## src/rtl/btn_pkg.sv

```systemverilog
// Shared constants for the riding-position button conditioning stage:
// channel indices, the "no position" code and default debounce sizing.
package btn_pkg;

  localparam int unsigned BTN_DROPS = 0;
  localparam int unsigned BTN_HOODS = 1;
  localparam int unsigned BTN_TOPS  = 2;
  localparam int unsigned BTN_BAR   = 3;
  localparam int unsigned BTN_SEAT  = 4;

  localparam logic [2:0] POS_NONE = 3'd7;

  // 10 ms of stability at 50 MHz
  localparam int unsigned DEBOUNCE_CYCLES_DEFAULT = 500000;
  localparam int unsigned CNT_W_DEFAULT           = 20;

endpackage

```

## src/rtl/debounce_channel.sv

```systemverilog
// One button channel: two-flop synchroniser followed by a consecutive-stable
// counter that accepts a new level and emits single-cycle press/release strobes.
module debounce_channel
  import btn_pkg::*;
#(
  parameter int unsigned DEBOUNCE_CYCLES = DEBOUNCE_CYCLES_DEFAULT,
  parameter int unsigned CNT_W           = CNT_W_DEFAULT
) (
  input  logic clk,
  input  logic rst_n,
  input  logic raw,
  output logic level,
  output logic press,
  output logic rls
);

  localparam logic [CNT_W-1:0] CNT_LAST = CNT_W'(DEBOUNCE_CYCLES - 1);

  logic             sync1_q, sync1_d;
  logic             sync2_q, sync2_d;
  logic [CNT_W-1:0] cnt_q, cnt_d;
  logic             level_q, level_d;
  logic             press_q, press_d;
  logic             rls_q, rls_d;

  always_comb begin
    sync1_d = raw;
    sync2_d = sync1_q;
    cnt_d   = cnt_q;
    level_d = level_q;
    press_d = 1'b0;
    rls_d   = 1'b0;
    // Any sample matching the current level restarts qualification.
    if (sync2_q == level_q) begin
      cnt_d = '0;
    end else if (cnt_q == CNT_LAST) begin
      level_d = sync2_q;
      cnt_d   = '0;
      press_d = sync2_q;
      rls_d   = ~sync2_q;
    end else begin
      cnt_d = cnt_q + CNT_W'(1);
    end
  end

  always_ff @(posedge clk) begin
    if (!rst_n) begin
      sync1_q <= 1'b0;
      sync2_q <= 1'b0;
      cnt_q   <= '0;
      level_q <= 1'b0;
      press_q <= 1'b0;
      rls_q   <= 1'b0;
    end else begin
      sync1_q <= sync1_d;
      sync2_q <= sync2_d;
      cnt_q   <= cnt_d;
      level_q <= level_d;
      press_q <= press_d;
      rls_q   <= rls_d;
    end
  end

  assign level = level_q;
  assign press = press_q;
  assign rls   = rls_q;

endmodule

```

## src/rtl/button_debounce_bank.sv

```systemverilog
// Bank of independent debounced button channels plus a registered encoder
// reporting which single hand position is held, with a change strobe.
module button_debounce_bank
  import btn_pkg::*;
#(
  parameter int unsigned N_BTN           = 5,
  parameter int unsigned DEBOUNCE_CYCLES = DEBOUNCE_CYCLES_DEFAULT,
  parameter int unsigned CNT_W           = CNT_W_DEFAULT
) (
  input  logic             clk,
  input  logic             rst_n,
  input  logic [N_BTN-1:0] btn_raw,
  output logic [N_BTN-1:0] btn_level,
  output logic [N_BTN-1:0] btn_press,
  output logic [N_BTN-1:0] btn_release,
  output logic [2:0]       pos_code,
  output logic             pos_valid,
  output logic             pos_change
);

  for (genvar g = 0; g < N_BTN; g++) begin : g_chan
    debounce_channel #(
      .DEBOUNCE_CYCLES (DEBOUNCE_CYCLES),
      .CNT_W           (CNT_W)
    ) u_chan (
      .clk   (clk),
      .rst_n (rst_n),
      .raw   (btn_raw[g]),
      .level (btn_level[g]),
      .press (btn_press[g]),
      .rls   (btn_release[g])
    );
  end

  logic [2:0] pos_code_q, pos_code_d;
  logic       pos_valid_q, pos_valid_d;
  logic [2:0] pos_prev_q, pos_prev_d;
  logic       pos_change_q, pos_change_d;

  always_comb begin
    int unsigned ones;
    logic [2:0]  idx;
    ones = 0;
    idx  = POS_NONE;
    for (int unsigned i = 0; i < N_BTN; i++) begin
      if (btn_level[i]) begin
        ones = ones + 1;
        idx  = 3'(i);
      end
    end
    pos_valid_d  = (ones == 1);
    pos_code_d   = pos_valid_d ? idx : POS_NONE;
    // Change is judged on the registered code, so it trails pos_code by a cycle.
    pos_prev_d   = pos_code_q;
    pos_change_d = (pos_code_q != pos_prev_q);
  end

  always_ff @(posedge clk) begin
    if (!rst_n) begin
      pos_code_q   <= POS_NONE;
      pos_valid_q  <= 1'b0;
      pos_prev_q   <= POS_NONE;
      pos_change_q <= 1'b0;
    end else begin
      pos_code_q   <= pos_code_d;
      pos_valid_q  <= pos_valid_d;
      pos_prev_q   <= pos_prev_d;
      pos_change_q <= pos_change_d;
    end
  end

  assign pos_code   = pos_code_q;
  assign pos_valid  = pos_valid_q;
  assign pos_change = pos_change_q;

endmodule

```

## config.mk

```make
export PLATFORM = asap7
export DESIGN_NAME = button_debounce_bank
export DESIGN_NICKNAME = d
export VERILOG_FILES = /design/src/rtl/btn_pkg.sv /design/src/rtl/debounce_channel.sv /design/src/rtl/button_debounce_bank.sv
export SDC_FILE = /design/constraint.sdc
export NUM_CORES = 1
export LEC_CHECK = 0
export BUFFER_PORTS_ARGS = -buffer_cell BUFx2_ASAP7_75t_R
export CAP_MARGIN = 20
export CORE_UTILIZATION = 25
export CORNER = TC
export CTS_CLUSTER_SIZE = 14
export DETAILED_ROUTE_END_ITERATION = 6
export PLACE_DENSITY = 0.41
export SYNTH_ARGS = -nofsm -noshare
export SYNTH_HDL_FRONTEND = slang
export SYNTH_SLANG_ARGS = --single-unit
export TNS_END_PERCENT = 5
```

## constraint.sdc

```tcl
# times in ps, capacitances in fF
create_clock -name clk -period 540 [get_ports clk]
set_input_delay 108 -clock clk [delete_from_list [all_inputs] [get_ports clk]]
set_output_delay 108 -clock clk [all_outputs]
set_load 5 [all_outputs]
```

==> results of run 1 <==
## path summary, 6_finish.rpt
| path | from | endpoint | slack [ps] | depth (start not counted) |
|---|---|---|---|---|
| worst max register to register | g_chan[3].u_chan.cnt_q[0] | g_chan[3].u_chan.cnt_q[17] | 199 | 5 |
| worst min-delay path | btn_raw[2] | g_chan[2].u_chan.sync1_q | 42 | 2 |
| worst min register to register | g_chan[1].u_chan.sync1_q | g_chan[1].u_chan.sync2_q | 49 | 1 |
| worst max-delay path | g_chan[0].u_chan.level | btn_level[0] | 198 | 2 |
## cell usage after synthesis (all sizes together), types with 3 or more instances
master / instances
XNOR2: 3
AND2: 34
OR3: 38
OR4: 29
AND4: 15
NOR2: 13
AO21: 4
NAND2: 69
BUF: 38
OAI21: 16
DFFHQN: 133
AND5: 4
INV: 50
AND3: 94
OR2: 24
OA211: 6
OR5: 9
XOR2: 26
## worst register-to-register path: stages (launching register included)
cell	delay (ps)
DFFHQNx1	67
OR5x1	68
OR4x1	69
OR5x1	66
XOR2x2	40
AND2x2	19
## state kept, by name (all words and copies together) (netlist names)
register and count:
g_chan.u_chan.cnt_q 100, g_chan.u_chan.level 5, g_chan.u_chan.press 5, g_chan.u_chan.rls 5
g_chan.u_chan.sync1_q 5, g_chan.u_chan.sync2_q 5, pos_change 1, pos_code 3
pos_prev_q 3, pos_valid 1
## cells by family after synthesis
| group | count (synthesis) |
|---|---|
| simple gates | 333 |
| compound gates | 28 |
| flops | 133 |
| buf+inv | 88 |
| xor+xnor | 29 |
## power by group
part           internal, mW  total, mW  switching (mW)
clock                 0.165      0.297           0.132
combinational       0.00292    0.00701         0.00404
sequential            0.294      0.295         0.00141
## per-layer routing
layer  up-vias  share of wire
M7           -              0
M1        2071              -
M5           0          0.024
M6           0              0
M4          35          0.058
M2        2616           0.42
M3         145           0.49
## area by class of cell
class                      instances  area [um^2]  share of cell area
clock buffer                      20        3.995             0.04424
clock inverter                    12        1.341             0.01486
timing repair buffer              26        1.895             0.02099
multi-input combinational        390        38.24              0.4235
sequential                       133        38.78              0.4295
tap                              132        3.849             0.04263
inverter                          50        2.187             0.02422
## per-stage QoR
stage	cell area, um^2	util
4_1_cts	90.29	0.2809
5_1_grt	90.29	0.2809
3_3_place_gp	84.96	0.2643
2_1_floorplan	82.01	-
3_5_place_dp	84.96	0.2643
6_report	90.29	0.2809
==> impl_metrics.env, run 1 <==
export IMPL_status="finished, final reports clean"
export IMPL_vias=4867
export IMPL_avgViaCountPerCell=6.379
export IMPL_cts_max_level=4
export IMPL_drtIter0Drc=91
export IMPL_dp_hpwl_um=932.8
export IMPL_synth_seq_area_share=0.4729
export IMPL_clk_latency_ps=86
export IMPL_ios=27
export IMPL_setup_viol=0
export IMPL_drt_wl_total_um=1339
export IMPL_cts_tree="built"
export IMPL_cts_buffers=17
export IMPL_start_util=0.2552
export IMPL_cp_required_ps=432
export IMPL_tightest_slew_ps=139.1
export IMPL_vdd_drop_max_mv=2.252
export IMPL_yosys_area_top_type="DFFHQNx1"
export IMPL_rows=66
export IMPL_final_cell_count_no_fill=763
export IMPL_crit_type="reg -> out"
export IMPL_clock_skew_ps=6.088
export IMPL_crit_path_end_kind="output pin"
export IMPL_path_buf_inv=2
export IMPL_fillers=1419
export IMPL_clk_path_buf_depth=2
export IMPL_m4_usage=0.01870
export IMPL_die_height_um=20.11
export IMPL_synth_avg_cell_area_um2=0.1342
export IMPL_yosys_area_share_simple=0.3712
export IMPL_root_buffer="BUFx4"
export IMPL_synth_cell_area_um2=82.01
export IMPL_powerDensity_nw_per_um2=6629
export IMPL_maxSlewViolCount=0
export IMPL_synth_comb_area_leader="simple AND/OR/NAND/NOR gates"
export IMPL_grt_start_max_net_pins=27
export IMPL_postCtsSetupBuffers=0
export IMPL_yosys_warnings=1
export IMPL_hold_viol=0
export IMPL_fin_tns_setup_ps=0
export IMPL_crit_fanout=10
export IMPL_ys_ff_latch=133
export IMPL_synth_top_area_frac=0.4729
export IMPL_cts_hold_buf=0
export IMPL_synth_compound_area_frac=0.03840
export IMPL_die_area_um2=404.5
export IMPL_fmax_mhz=2920
export IMPL_relSlewSlack=0.5654
export IMPL_critPathLaunchType="register"
export IMPL_nets=625
export IMPL_yosys_top_cells_area="DFFHQNx1, AND3x1, NAND2x1"
export IMPL_slowest_delay_ps=85
export IMPL_firstDrtPassIters=3
export IMPL_grt_pass1_vias=4681
export IMPL_cts_sinks=133
export IMPL_track_usage=0.04198
export IMPL_drcViolationCount=0
export IMPL_drive_above_1_share=0.2393
export IMPL_area_delta_synth_final_pct=10.10
export IMPL_crit_family="flip-flops"
export IMPL_wl_m4_um=77
export IMPL_grt_busiest_layer="M2"
export IMPL_final_common_cell="DFFHQNx1"
export IMPL_ant_nets=0
export IMPL_power_total_mw=0.5985
export IMPL_wl_per_cell_um=1.755
export IMPL_power_leakage_nw=82.11
export IMPL_synth_xor_area_frac=0.05671
export IMPL_gp_congestion=0.5038
export IMPL_min_period_ps=342.5
export IMPL_min_path_type="in -> reg"
export IMPL_cts_repair_resized=0
export IMPL_dpl_cell_count=731
export IMPL_overflow=0
export IMPL_critPathSlowestCell="DFFHQNx1"
export IMPL_min_period_over_period=0.6343
export IMPL_use_m2=0.08981
export IMPL_setup_slack_ps=197.5
export IMPL_pre_cts_ws_ps=169.9
export IMPL_syn_nets=618
export IMPL_synth_fa_ha_area_frac=0
export IMPL_die_w_um=20.11
export IMPL_hold_worst_slack_ps=42.43
export IMPL_worstPathArrival_ps=235
export IMPL_m2_length_um=568
export IMPL_path_clk_slew_ps=16
export IMPL_synth_cell_type_count=22
export IMPL_use_m3=0.08314
export IMPL_core_area_um2=321.4
export IMPL_wl_m3_um=661
export IMPL_numPortBuffers=26
export IMPL_grt_pass1_wl_um=2185
export IMPL_rsz0062_at_grt="false"
export IMPL_synthArstFlopShare=0
export IMPL_synth_ff_type="DFFHQNx1"
export IMPL_crit_chain="INVx1 > BUFx2"
export IMPL_synthCells=611
export IMPL_antennaDiodeCount=0
export IMPL_cap_violations=0
export IMPL_final_cell_mix="DFFHQNx1, AND3x1, NAND2x1, INVx1, OR3x1"
No activity file was read; power rests on OpenSTA's default activity.
==> run 2, diff against run 1 <==
--- a/config.mk
+++ b/config.mk
@@ -5,6 +5,7 @@
 export SDC_FILE = /design/constraint.sdc
 export NUM_CORES = 1
 export LEC_CHECK = 0
+export ABC_AREA = 1
 export BUFFER_PORTS_ARGS = -buffer_cell BUFx2_ASAP7_75t_R
 export CAP_MARGIN = 20
 export CORE_UTILIZATION = 25
==> constraint.sdc (replaced) <==
# times in ps, capacitances in fF
create_clock -name clk -period 350 [get_ports clk]
set_input_delay 70 -clock clk [delete_from_list [all_inputs] [get_ports clk]]
set_output_delay 70 -clock clk [all_outputs]
set_load 5 [all_outputs]
==> run 2 against run 1 <==
  * Setup slack worse by 160 ps
  * Sequential power up 54%
  * Combinational power up 110%
  * Final cell count up 33%
  * Synthesized cell count up 36%
  * Total power up 62%
  * Area after synthesis up 26%
  * Global-route usage up 0.096 points
  * Non-clock buffer count up 7
  * Sequential share of layout area down 8.8 points
  * Critical endpoint is now btn_level[4]
  * Largest power group unchanged
==> impl_metrics.env, run 2 <==
export IMPL_slowest_delay_ps=72
export IMPL_grt_pass1_vias=5694
export IMPL_setup_slack_ps=42.19
export IMPL_ios=27
export IMPL_powerDensity_nw_per_um2=8517
export IMPL_cap_violations=0
export IMPL_synth_seq_area_share=0.3752
export IMPL_drcViolationCount=0
export IMPL_hold_viol=0
export IMPL_cts_repair_resized=0
export IMPL_synthTopCellsByCount="NOR2x1, DFFHQNx1, INVx1"
export IMPL_final_common_cell="NOR2x1"
export IMPL_root_buffer="BUFx4"
export IMPL_min_period_ps=307.8
export IMPL_nets=862
export IMPL_track_usage=0.04294
export IMPL_cp_required_ps=280
export IMPL_synth_ff_type="DFFHQNx1"
export IMPL_cts_sinks=133
export IMPL_min_path_type="in -> reg"
export IMPL_yosys_top_cells_area="DFFHQNx1, NOR2x1, NAND2x1"
export IMPL_vdd_drop_max_mv=3.104
export IMPL_synthCells=832
export IMPL_largest_register="g_chan.u_chan.cnt_q"
export IMPL_start_util=0.2514
export IMPL_path_clk_slew_ps=16
export IMPL_grt_start_max_net_pins=19
export IMPL_wl_per_cell_um=1.612
export IMPL_cts_hold_buf=2
export IMPL_synth_most_common_cell="NOR2x1"
export IMPL_status="finished, final reports clean"
export IMPL_cts_tree="built"
export IMPL_reg2reg_from="g_chan[1].u_chan.cnt_q[15]"
export IMPL_yosys_area_top_type="DFFHQNx1"
export IMPL_gp_congestion=0.5245
export IMPL_fmax_mhz=3249
export IMPL_firstDrtPassIters=2
export IMPL_cp_startpoint="g_chan[4].u_chan.level"
export IMPL_drtIter0Drc=75
export IMPL_critPathSlowestCell="DFFHQNx1"
export IMPL_synthArstFlopShare=0
export IMPL_hold_worst_slack_ps=7.539
export IMPL_die_w_um=22.33
export IMPL_ys_ff_latch=133
export IMPL_synth_cell_area_um2=103.4
export IMPL_die_area_um2=498.7
export IMPL_pre_cts_ws_ps=63.30
export IMPL_power_leakage_nw=96.18
export IMPL_drive_above_1_share=0.1924
export IMPL_final_cell_mix="NOR2x1, DFFHQNx1, INVx1, NAND2x1, AND2x2"
export IMPL_cts_max_level=4
export IMPL_crit_chain="INVx1 > BUFx2"
export IMPL_cts_buffers=17
export IMPL_yosys_warnings=1
export IMPL_reg2reg_depth=6
export IMPL_clk_path_buf_depth=2
export IMPL_dp_hpwl_um=1231
export IMPL_critPathLaunchType="register"
export IMPL_largest_reg_flops=100
export IMPL_crit_path_end_kind="output pin"
export IMPL_syn_nets=839
export IMPL_synth_avg_cell_area_um2=0.1242
export IMPL_worstPathArrival_ps=238
export IMPL_numPortBuffers=26
export IMPL_drt_wl_total_um=1641
export IMPL_crit_fanout=5
export IMPL_tightest_slew_ps=129.2
export IMPL_die_height_um=22.33
export IMPL_relSlewSlack=0.5962
export IMPL_min_period_over_period=0.8795
export IMPL_synth_cell_type_count=30
export IMPL_rows=75
export IMPL_grt_pass1_wl_um=2743
export IMPL_clk_latency_ps=87
export IMPL_avgViaCountPerCell=5.727
export IMPL_postCtsSetupBuffers=0
export IMPL_hp_start="btn_raw[4]"
export IMPL_overflow=0
export IMPL_vias=5830
export IMPL_synth_top_area_frac=0.3752
export IMPL_core_area_um2=411.2
export IMPL_ant_nets=0
export IMPL_setup_viol=0
export IMPL_rsz0062_at_grt="false"
export IMPL_maxSlewViolCount=0
export IMPL_fin_tns_setup_ps=0
export IMPL_antennaDiodeCount=0
export IMPL_area_delta_synth_final_pct=10.01
export IMPL_min_path_cells=2
export IMPL_crit_type="reg -> out"
export IMPL_clock_skew_ps=6.714
==> run 2: path summary, 6_finish.rpt <==
kind                                              endpoint  slack (ps)
worst max-delay path                          btn_level[4]          42
worst max register to register  g_chan[1].u_chan.cnt_q[17]          64
worst min-delay path              g_chan[4].u_chan.sync1_q           8
worst min register to register    g_chan[2].u_chan.sync2_q          43
==> run 2: stage by stage <==
stage / cells / util / instance area [um^2] / total power [mW]
after global placement: 984 / 0.2615 / 107.5 / 0.4841
after CTS: 1018 / 0.2766 / 113.7 / 0.9815
final: 1018 / 0.2766 / 113.7 / 0.9684
after floorplan: 832 / - / 103.4 / 0.4817
after global routing: 1018 / 0.2766 / 113.7 / 0.9966
after detailed placement: 984 / 0.2615 / 107.5 / 0.4840
==> run 2: power by group <==
part           internal, mW  total, mW  switching [mW]  leakage [nW]
logic               0.00529     0.0146         0.00923          58.9
clock network         0.294      0.499           0.205          8.20
registers             0.453      0.455         0.00185          29.1
total                 0.752      0.968           0.216          96.2
==> run 2: worst max-delay path: cells and delay by family (launching register included) <==
kind	cells	cell delay, ps
buf+inv	2	78
flops	1	72
==> run 2: layout make-up <==
| class | instances | area, um^2 |
|---|---|---|
| Clock buffer | 23 | 4.695 |
| Clock inverter | 9 | 1.341 |
| Fill cell | 1910 | 297.4 |
| Inverter | 119 | 5.263 |
| Multi-Input combinational cell | 551 | 56.77 |
| Sequential cell | 133 | 38.78 |
| Tap cell | 150 | 4.374 |
| Timing Repair Buffer | 33 | 2.479 |
==> run 2: cells by family (layout without fill, tap and decap cells) <==
group / count (synthesis) / after routing / synth area share
AOI/OAI and AO/OA: 88 / 88 / 0.09338
xor gates and xnor gates: 31 / 31 / 0.04810
adders and majority gates: 1 / 1 / 0.001270
buffers and inverters: 148 / 184 / 0.07547
DFF: 133 / 133 / 0.3752
and+or+nand+nor: 431 / 431 / 0.4065
==> run 2: routing by layer <==
metal,wire length [um],up-vias,GRT usage,share of wire
M7,0,-,0,0
M6,0,0,0,0
M5,30,0,0.01212,0.018
M4,67,24,0.01823,0.041
M3,746,92,0.07771,0.45
M2,797,3107,0.1031,0.49
M1,-,2607,-,-
==> run 3, diff against run 2 <==
--- a/config.mk
+++ b/config.mk
@@ -8,11 +8,12 @@
 export ABC_AREA = 1
 export BUFFER_PORTS_ARGS = -buffer_cell BUFx2_ASAP7_75t_R
 export CAP_MARGIN = 20
+export CORE_MARGIN = 1.5
 export CORE_UTILIZATION = 25
 export CORNER = TC
 export CTS_CLUSTER_SIZE = 14
 export DETAILED_ROUTE_END_ITERATION = 6
-export PLACE_DENSITY = 0.41
+export PLACE_DENSITY = 0.43
 export SYNTH_ARGS = -nofsm -noshare
 export SYNTH_HDL_FRONTEND = slang
 export SYNTH_SLANG_ARGS = --single-unit
==> constraint.sdc (replaced) <==
# times in ps, capacitances in fF
create_clock -name clk -period 250 [get_ports clk]
set_input_delay 50 -clock clk [delete_from_list [all_inputs] [get_ports clk]]
set_output_delay 50 -clock clk [all_outputs]
set_load 5 [all_outputs]
==> run 3 against run 2 <==
  * The run now ends with negative setup slack unresolved
  * Core utilization is 2.6 points higher
  * Cell area is 8.1% higher
  * Non-clock buffer count is 95 higher
  * Combinational power is 80% higher
  * Via count is 6.7% higher
  * Largest cell class unchanged
  * Die area is 9.2% higher
  * Total power is 44% higher
  * Sequential share of layout area is 2.5 points lower
  * Clock skew is 1.3 ps lower
==> impl_metrics.env, run 3 (synthesized netlist as in run 2, its figures left out) <==
export IMPL_power_total_mw=1.390
export IMPL_wl_per_cell_um=1.539
export IMPL_firstDrtPassIters=4
export IMPL_die_height_um=23.33
export IMPL_reg2reg_from="g_chan[3].u_chan.cnt_q[3]"
export IMPL_fmax_mhz=3936
export IMPL_gp_congestion=0.5344
export IMPL_nets=957
export IMPL_ant_nets=0
export IMPL_hp_start="btn_raw[0]"
export IMPL_status="finished, violations left"
export IMPL_cts_tree="built"
export IMPL_drtIter0Drc=73
export IMPL_die_area_um2=544.4
export IMPL_cap_violations=0
export IMPL_final_common_cell="NOR2x1"
export IMPL_hold_path_endpoint="g_chan[0].u_chan.sync1_q"
export IMPL_final_cell_count_no_fill=1110
export IMPL_vdd_drop_max_mv=3.843
export IMPL_clock_skew_ps=5.381
export IMPL_drt_wl_total_um=1708
export IMPL_setup_viol=3
export IMPL_rows=74
export IMPL_cts_buffers=17
export IMPL_worstPathArrival_ps=204
export IMPL_crit_fanout=4
export IMPL_min_period_over_period=1.016
export IMPL_crit_path_end_kind="output pin"
export IMPL_dpl_cell_count=1063
export IMPL_core_area_um2=405.7
export IMPL_violations="negative setup slack"
export IMPL_numPortBuffers=26
export IMPL_avgViaCountPerCell=5.602
export IMPL_grt_start_max_net_pins=17
export IMPL_antennaDiodeCount=0
export IMPL_overflow=0
export IMPL_grt_pass1_vias=6190
export IMPL_tightest_slew_ps=62.91
export IMPL_rsz0062_at_grt="true"
export IMPL_largest_reg_flops=100
export IMPL_clk_path_buf_depth=2
export IMPL_ios=27
export IMPL_maxSlewViolCount=0
export IMPL_hold_viol=0
export IMPL_drive_above_1_share=0.2848
export IMPL_grt_pass1_wl_um=2863
export IMPL_cts_sinks=133
export IMPL_track_usage=0.04116
export IMPL_reg2reg_depth=6
export IMPL_setup_slack_ps=-4.086
export IMPL_pre_cts_ws_ps=0.3434
export IMPL_die_w_um=23.33
export IMPL_min_path_type="in -> reg"
export IMPL_path_clk_slew_ps=15
export IMPL_power_leakage_nw=117.8
export IMPL_fillers=1895
export IMPL_relSlewSlack=0.8034
export IMPL_cp_required_ps=200
export IMPL_largest_register="g_chan.u_chan.cnt_q"
export IMPL_rrSetupSlack_ps=8
export IMPL_clk_latency_ps=86
export IMPL_area_delta_synth_final_pct=18.87
export IMPL_crit_type="reg -> out"
export IMPL_final_cell_mix="NOR2x1, DFFHQNx1, NAND2x1, INVx1, BUFx3"
export IMPL_root_buffer="BUFx4"
export IMPL_min_period_ps=254.1
export IMPL_timing_rr_end="g_chan[3].u_chan.cnt_q[13]"
export IMPL_vias=6218
export IMPL_min_path_cells=4
export IMPL_powerDensity_nw_per_um2=11310
export IMPL_cts_max_level=4
export IMPL_dp_hpwl_um=1351
export IMPL_critPathLaunchType="register"
export IMPL_drcViolationCount=0
export IMPL_start_util=0.2548
==> run 3: critical path: stages (launching register included) <==
cell and delay [ps]:
DFFHQNx1 58, BUFx3 29, INVx3 11, BUFx6f 19
==> run 3: repair_timing <==
action / 4_1_cts / 5_1_grt
pin swaps: 0 / 3
setup buffers: 2 / 3
hold endpoints to repair: 6 / 1
gates resized for setup: 22 / 10
setup endpoints to repair: 6 / 33
hold buffers: 10 / 1
==> run 3: how the worst max path moves through the flow <==
stage	startpoint	endpoint	slack, ps	cells past startpoint
4_1_cts	g_chan[4].u_chan.level	btn_level[4]	-12	3
3_3_place_gp	g_chan[0].u_chan.cnt_q[6]	g_chan[0].u_chan.cnt_q[15]	4	8
2_1_floorplan	g_chan[0].u_chan.cnt_q[0]	g_chan[0].u_chan.cnt_q[13]	-7	7
5_1_grt	g_chan[0].u_chan.level	btn_level[0]	-16	3
6_report	g_chan[0].u_chan.level	btn_level[0]	-4	3
3_5_place_dp	g_chan[0].u_chan.cnt_q[6]	g_chan[0].u_chan.cnt_q[15]	0.3	8
==> run 3: where the power goes <==
group	switching, mW	leakage, nW	internal, mW
clock network	0.257	8.64	0.469
logic	0.0145	80.1	0.0118
registers	0.00222	29.1	0.635
total	0.274	118	1.12
==> run 3: stage by stage <==
stage          hold WS, ps  instance area (um^2)    util  TNS [ps]
4_1_cts            0.09282                 122.2  0.3013    -36.02
3_3_place_gp         48.52                 115.0  0.2835         0
2_1_floorplan        48.86                 103.6       -    -175.7
5_1_grt              11.18                 122.9  0.3029    -82.24
3_5_place_dp         48.84                 115.0  0.2835         0
6_report             18.33                 122.9  0.3029    -5.296
==> run 3: layout make-up <==
cell class	count	area, um^2	share of cell area
multi-input cells	551	57.14	0.4651
flip-flops and latches	133	38.78	0.3157
repair buffers	128	11.30	0.09197
clock buffers	28	5.642	0.04592
inverters	119	5.468	0.04450
well taps	148	4.316	0.03513
clock inverters	3	0.2187	0.001780
==> run 3: metal layers <==
metal | GRT usage | vias to the layer above | wire [um]
M7 | 0 | - | 0
M6 | 0 | 0 | 0
M5 | 0.01073 | 0 | 33
M4 | 0.01523 | 36 | 64
M3 | 0.07787 | 117 | 797
M2 | 0.09737 | 3270 | 813
M1 | - | 2795 | -
